$ cat src/rtl/hw_trigger_unit.sv
// hw_trigger_unit: mcontrol-style address/PC triggers evaluated on the EX stage.
// Triggers can be chained into groups, keep sticky hit flags, and raise
// registered debug-entry / breakpoint-exception requests.
// Optional feature macro: TRIG_HIT_COUNT_EN enables a per-trigger hit counter
// so that a trigger fires only once every tdata3[15:0] qualified matches.
module hw_trigger_unit #(
    parameter int unsigned NUM_TRIG   = 4,
    parameter int unsigned ADDR_WIDTH = 32,
    parameter int unsigned DATA_WIDTH = 32
) (
    input  logic                           cpu_clk,
    input  logic                           cpu_rst,
    input  logic [NUM_TRIG*DATA_WIDTH-1:0] tdata1_all,
    input  logic [NUM_TRIG*DATA_WIDTH-1:0] tdata2_all,
    input  logic [NUM_TRIG*DATA_WIDTH-1:0] tdata3_all,
    input  logic [NUM_TRIG-1:0]            tdata_wr,
    input  logic [NUM_TRIG-1:0]            hit_clr,
    input  logic                           ex_valid,
    input  logic [ADDR_WIDTH-1:0]          pc_ex,
    input  logic                           load_ex,
    input  logic                           store_ex,
    input  logic [ADDR_WIDTH-1:0]          mem_addr_ex,
    input  logic                           dbg_mode,
    output logic                           breakpoint,
    output logic                           breakpoint_exp,
    output logic [2:0]                     fire_id,
    output logic [NUM_TRIG-1:0]            trig_hit
);

    localparam int unsigned CNT_WIDTH = 16;

    logic [NUM_TRIG-1:0] w_q;        // qualified per-trigger match
    logic [NUM_TRIG-1:0] w_chain;    // effective chain bit (last trigger never chains)
    logic [NUM_TRIG-1:0] w_act0;
    logic [NUM_TRIG-1:0] w_act1;
    logic [NUM_TRIG-1:0] w_grp;      // group match, flagged at the group end index
    logic [NUM_TRIG-1:0] w_cnt_ok;   // count threshold reached (always 1 without counters)
    logic [NUM_TRIG-1:0] w_fire;
    logic                w_run;
    logic                w_bp;
    logic                w_bpe;
    logic [2:0]          w_id;
    logic                w_unused;

    // Reserved tdata fields are intentionally ignored.
    assign w_unused = ^{tdata1_all, tdata2_all, tdata3_all};

    function automatic logic f_cmp(input logic [3:0]            mode,
                                   input logic [ADDR_WIDTH-1:0] val,
                                   input logic [ADDR_WIDTH-1:0] ref_val,
                                   input logic [ADDR_WIDTH-1:0] mask);
        case (mode)
            4'd0:    return val == ref_val;
            4'd1:    return (val & mask) == (ref_val & mask);
            4'd2:    return val >= ref_val;
            4'd3:    return val < ref_val;
            default: return 1'b0;
        endcase
    endfunction

`ifdef TRIG_HIT_COUNT_EN
    logic [CNT_WIDTH-1:0] r_cnt [NUM_TRIG];
`endif

    for (genvar gi = 0; gi < int'(NUM_TRIG); gi++) begin : g_trig
        localparam int unsigned LB = gi * DATA_WIDTH;

        logic [ADDR_WIDTH-1:0] w_t2;
        logic [ADDR_WIDTH-1:0] w_mask;
        logic [3:0]            w_mode;
        logic                  w_en;
        logic                  w_raw;
        logic                  w_ones;

        assign w_t2   = tdata2_all[LB +: ADDR_WIDTH];
        assign w_mode = tdata1_all[LB+7 +: 4];
        assign w_en   = (tdata1_all[LB+DATA_WIDTH-1 -: 4] == 4'd2) && tdata1_all[LB+6];
        assign w_act0[gi] = (tdata1_all[LB+12 +: 4] == 4'd0);
        assign w_act1[gi] = (tdata1_all[LB+12 +: 4] == 4'd1) && tdata1_all[LB+DATA_WIDTH-5];

        if (gi == int'(NUM_TRIG) - 1) begin : g_last
            assign w_chain[gi] = 1'b0;
        end else begin : g_mid
            assign w_chain[gi] = tdata1_all[LB+11];
        end

        // NAPOT mask: clear every bit position covered by the trailing-ones run of tdata2
        always_comb begin
            w_mask = '1;
            w_ones = 1'b1;
            for (int b = 0; b < int'(ADDR_WIDTH); b++) begin
                w_ones    = w_ones & w_t2[b];
                w_mask[b] = ~w_ones;
            end
        end

        // Any selected source matching counts as a raw match
        assign w_raw = (tdata1_all[LB+2] && f_cmp(w_mode, pc_ex, w_t2, w_mask))
                     || (tdata1_all[LB+1] && store_ex && f_cmp(w_mode, mem_addr_ex, w_t2, w_mask))
                     || (tdata1_all[LB+0] && load_ex && f_cmp(w_mode, mem_addr_ex, w_t2, w_mask));

        assign w_q[gi] = w_en && w_raw && ex_valid && !dbg_mode;

`ifdef TRIG_HIT_COUNT_EN
        assign w_cnt_ok[gi] = ((17'(r_cnt[gi]) + 17'd1) >= 17'(tdata3_all[LB +: CNT_WIDTH]));
`else
        assign w_cnt_ok[gi] = 1'b1;
`endif
    end

    // Group evaluation: a group matches at its end index only if every member matched
    always_comb begin
        w_grp = '0;
        w_run = 1'b1;
        for (int i = 0; i < int'(NUM_TRIG); i++) begin
            w_run    = w_run & w_q[i];
            w_grp[i] = w_run & ~w_chain[i];
            if (!w_chain[i]) begin
                w_run = 1'b1;
            end
        end
    end

    assign w_fire = w_grp & w_cnt_ok & ~tdata_wr;

    // Arbitration: action 1 beats action 0; within a class the lowest index wins
    always_comb begin
        w_bp  = 1'b0;
        w_bpe = 1'b0;
        w_id  = '0;
        for (int i = int'(NUM_TRIG) - 1; i >= 0; i--) begin
            if (w_fire[i] && w_act0[i]) begin
                w_bpe = 1'b1;
                w_id  = 3'(i);
            end
        end
        for (int i = int'(NUM_TRIG) - 1; i >= 0; i--) begin
            if (w_fire[i] && w_act1[i]) begin
                w_bp = 1'b1;
                w_id = 3'(i);
            end
        end
        if (w_bp) begin
            w_bpe = 1'b0;
        end
    end

    // Registered requests and sticky hit flags (set beats clear)
    always_ff @(posedge cpu_clk or posedge cpu_rst) begin
        if (cpu_rst) begin
            breakpoint     <= 1'b0;
            breakpoint_exp <= 1'b0;
            fire_id        <= '0;
            trig_hit       <= '0;
        end else begin
            breakpoint     <= w_bp;
            breakpoint_exp <= w_bpe;
            fire_id        <= w_id;
            trig_hit       <= (trig_hit & ~(hit_clr | tdata_wr)) | w_grp;
        end
    end

`ifdef TRIG_HIT_COUNT_EN
    // Hit counters: cleared on tdata write or on fire, otherwise bumped per group match
    always_ff @(posedge cpu_clk or posedge cpu_rst) begin
        if (cpu_rst) begin
            for (int i = 0; i < int'(NUM_TRIG); i++) begin
                r_cnt[i] <= '0;
            end
        end else begin
            for (int i = 0; i < int'(NUM_TRIG); i++) begin
                if (tdata_wr[i]) begin
                    r_cnt[i] <= '0;
                end else if (w_grp[i]) begin
                    r_cnt[i] <= w_cnt_ok[i] ? '0 : r_cnt[i] + 16'd1;
                end
            end
        end
    end
`endif

endmodule
$ cat config.mk
export PLATFORM = ihp-sg13g2
export DESIGN_NAME = hw_trigger_unit
export DESIGN_NICKNAME = d
export VERILOG_FILES = /design/src/rtl/hw_trigger_unit.sv
export SDC_FILE = /design/constraint.sdc
export NUM_CORES = 1
export LEC_CHECK = 0
export BUFFER_PORTS_ARGS = -buffer_cell sg13g2_buf_2
export CAP_MARGIN = 20
export CORE_ASPECT_RATIO = 0.6
export CORE_MARGIN = 20
export CORE_UTILIZATION = 54
export DETAILED_ROUTE_END_ITERATION = 7
export PLACE_DENSITY = 0.88
export SYNTH_ARGS = -nofsm -noshare
export SYNTH_HDL_FRONTEND = slang
export SYNTH_SLANG_ARGS = --single-unit
$ cat constraint.sdc
create_clock -name cpu_clk -period 3 [get_ports cpu_clk]
set_clock_uncertainty 0.1 [all_clocks]
set_input_delay 0.3 -clock cpu_clk [delete_from_list [all_inputs] [get_ports cpu_clk]]
set_output_delay 0.3 -clock cpu_clk [all_outputs]
set_load 0.005 [all_outputs]
==> results.json <==
{
  "tapCellCount": 0,
  "regArea_um2": 392,
  "areaGrowthSynthToFinish_pct": 5.30,
  "yosysUniqueCellTypes": 37,
  "cts_tree": "built",
  "die_w_um": 272,
  "setup_tns_ns": 0,
  "drtPass1Iterations": 5,
  "seqPwrFrac": 0.118,
  "route.detailed.drc": 0,
  "place.gp.congestion": 0.661,
  "worstPathCellList": "buf_2, nor2b_1, nor4_1, and2_1, and3_1, a221oi_1, nor4_1, or3_1, and4_1, a22oi_1, o21ai_1, a21oi_1, o21ai_1, a21oi_1",
  "clock_latency_ns": 0.12,
  "leakagePower_nw": 903,
  "holdCritPathClass": "reg -> reg",
  "cap_violations": 0,
  "drv_fanout": 0,
  "ys.flop_type": "dfrbpq_1",
  "syn_avg_cell_area_um2": 9.56,
  "status": "finished clean",
  "path_max_fanout": 7,
  "synth-seq-cells": 8,
  "wl_per_cell_um": 35.5,
  "mappedNetlistArea_um2": 17400,
  "multi_input_area_um2": 14000,
  "grt_max_degree": 9,
  "io_pins": 471,
  "synthSimpleGateAreaFrac": 0.555,
  "syn_nets": 2283,
  "rsz0062_at_grt": "false",
  "initialDrtViolationCount": 2081,
  "grt_pass1_wl_mm": 97.4,
  "port_buffers": 284,
  "whs_path_depth": 2,
  "critPathRequiredTime_ns": 2.89,
  "synth-seq-area-share": 0.0225,
  "post-route-min-period_ns": 2.84,
  "routed_via_density": 7.79,
  "tightest_slew_ns": 0.430,
  "final_area_um2": 18300,
  "path_buf_inv": 1,
  "dieArea_um2": 48700,
  "nFillCells": 1879,
  "pre_cts_ws_ns": 0.192,
  "r2r_slack_ns": 2.39,
  "start_util": 0.553,
  "p_int_w": 0.000594,
  "period_share": 0.945,
  "synthCells": 1821,
  "nNetsFinal": 2398,
  "crit_type": "in -> reg",
  "placed_area_um2": 18300,
  "hold-worst-slack_ns": 0.220,
  "powerDensity_nw_per_um2": 66.7,
  "cpMaxStageDelayCell": "nor4_1",
  "cts_root_buffer": "buf_8",
  "die_h_um": 179,
  "core_um2": 31500,
  "r2r_start": "trig_hit[1]",
  "ctsHtreeMaxLevel": 1,
  "worstPathArrival_ns": 2.73,
  "worst-r2r-cell-count": 3,
  "diodes": 0,
  "p_sw_w": 0.000627,
  "setup_viol": 0,
  "vias": 15060,
  "p_clk_frac": 0.088,
  "yosys_warnings": 1,
  "ir_drop_mv": 1.96,
  "relSlewSlack": 0.829,
  "post-dp-hpwl_mm": 60.7,
  "worstHoldEndpoint": "trig_hit[3]",
  "slew_violations": 0,
  "grt_usage": 0.175,
  "synth_top_area_share": 0.126,
  "clock_path_buffers": 2,
  "synth_top_area_cell": "nand2b_1",
  "cts_buffers": 3,
  "synth-compound-area-share": 0.238,
  "hold_violations": 0,
  "cts.clk_slew.worst_paths_ns": 0.03,
  "max_stage_delay_ns": 0.37,
  "fin_ws_ns": 0.164,
  "grt-ovfl-total": 0,
  "hp-start": "trig_hit[3]",
  "grt_pass1_vias": 13463,
  "postCtsHoldBufs": 0,
  "drive_above_1_share": 0.161,
  "worstSetupStartpointType": "input port",
  "cts_setup_buffers": 0,
  "ys_top_cells_by_area": "nand2b_1 (13%), o21ai_1 (8.1%), nor2b_1 (7.2%)",
  "synth_mux_area_frac": 0.00209,
  "max_freq_mhz": 353,
  "path_delay_family": "simple AND/OR/NAND/NOR gates",
  "ant_nets": 0,
  "sw_frac_of_total": 0.513,
  "r2r-end": "trig_hit[1]",
  "ctsResizeCount": 0,
  "synth_xor_area_frac": 0.00834,
  "synth_comb_area_leader": "simple AND/OR/NAND/NOR gates",
  "cts.sinks": 8,
  "pwr-share-comb": 0.794,
  "antenna_found_initial": 0,
  "crit_path_end_kind": "flip-flop",
  "fp-row-count": 36,
  "wirelength_mm": 68.7
}
==> synth_stat cells (23+ instances only) <==
master,instances
buf_1,137
a22oi_1,76
nor2b_1,138
buf_2,68
nor4_1,54
nor2_1,88
a21oi_1,75
o21ai_1,155
and4_1,29
inv_1,158
nand4_1,108
a221oi_1,60
and2_1,35
nand3_1,42
nand2_1,142
or2_1,23
nand2b_1,242
nor3_1,39
a21o_1,23
==> placed cells by master (no fill, tap or decap), types with 35 or more instances in the layout <==
cell type  Yosys  routed
buf_1        137      53
a21oi_1       75      75
nand2_1      142     142
nand3_1       42      42
nor4_1        54      54
nor3_1        39      39
nand2b_1     242     242
inv_1        158     158
a22oi_1       76      76
o21ai_1      155     155
nor2b_1      138     138
nand4_1      108     108
and2_1        35      35
nor2_1        88      88
buf_2         68     288
a221oi_1      60      60
==> worst min-delay path, stage by stage, from the launching register on <==
cell and delay, ns:
dfrbpq_1 0.17, a22oi_1 0.07, inv_1 0.04
==> power groups by stage <==
stage          combinational [W]  sequential, W  clock (W)
2_1_floorplan           0.000645       0.000146          0
3_3_place_gp            0.000873       0.000146          0
3_5_place_dp            0.000917       0.000146          0
4_1_cts                 0.000921       0.000144   0.000105
5_1_grt                  0.00102       0.000144   0.000111
6_report                0.000970       0.000144   0.000108
==> per-layer routing <==
layer | track usage | vias to the layer above | routed length [µm]
Metal4 | 0.0296 | 265 | 9870
Metal1 | - | 6483 | -
Metal3 | 0.291 | 1793 | 29300
Metal5 | 0.00887 | - | 2850
Metal2 | 0.384 | 6519 | 26700
==> worst max-delay path by stage <==
stage | slack, ns | cells after the start | end | start
final | 0.16 | 14 | fire_id[1] | mem_addr_ex[11]
after global routing | 0.08 | 15 | fire_id[1] | pc_ex[27]
after CTS | 0.32 | 14 | fire_id[1] | mem_addr_ex[11]
after detailed placement | 0.19 | 14 | fire_id[1] | mem_addr_ex[11]
after global placement | 0.26 | 14 | breakpoint_exp | pc_ex[25]
after floorplan | 0.57 | 17 | fire_id[0] | tdata2_all[0]
==> through the flow <==
stage               instances  total power [W]   util
floorplan                1821         0.000790      -
detailed placement       1931          0.00106  0.580
CTS                      1934          0.00117  0.582
global placement         1931          0.00102  0.580
global route             1934          0.00128  0.582
finish                   1934          0.00122  0.582
==> flip-flops by register name, summed over array words and instances, names as in the netlist <==
| name | flops |
|---|---|
| trig_hit | 4 |
| fire_id | 2 |
| breakpoint | 1 |
| breakpoint_exp | 1 |
==> final cells by class <==
class,instances,area share
flip-flops and latches,8,0.0214
multi-input cells,1422,0.763
inverters,158,0.0469
clock buffers,3,0.00386
repair buffers,342,0.164
tie cells,1,0.000396
==> cell families (layout without fill, tap and decap cells) <==
family,Yosys count,count (layout)
AOI/OAI and AO/OA,393,393
xor gates and xnor gates,10,10
buffers and inverters,390,503
DFF,8,8
muxes,2,2
other,1,1
and+or+nand+nor,1017,1017
Note: power is estimated with default switching activity, not from simulation.
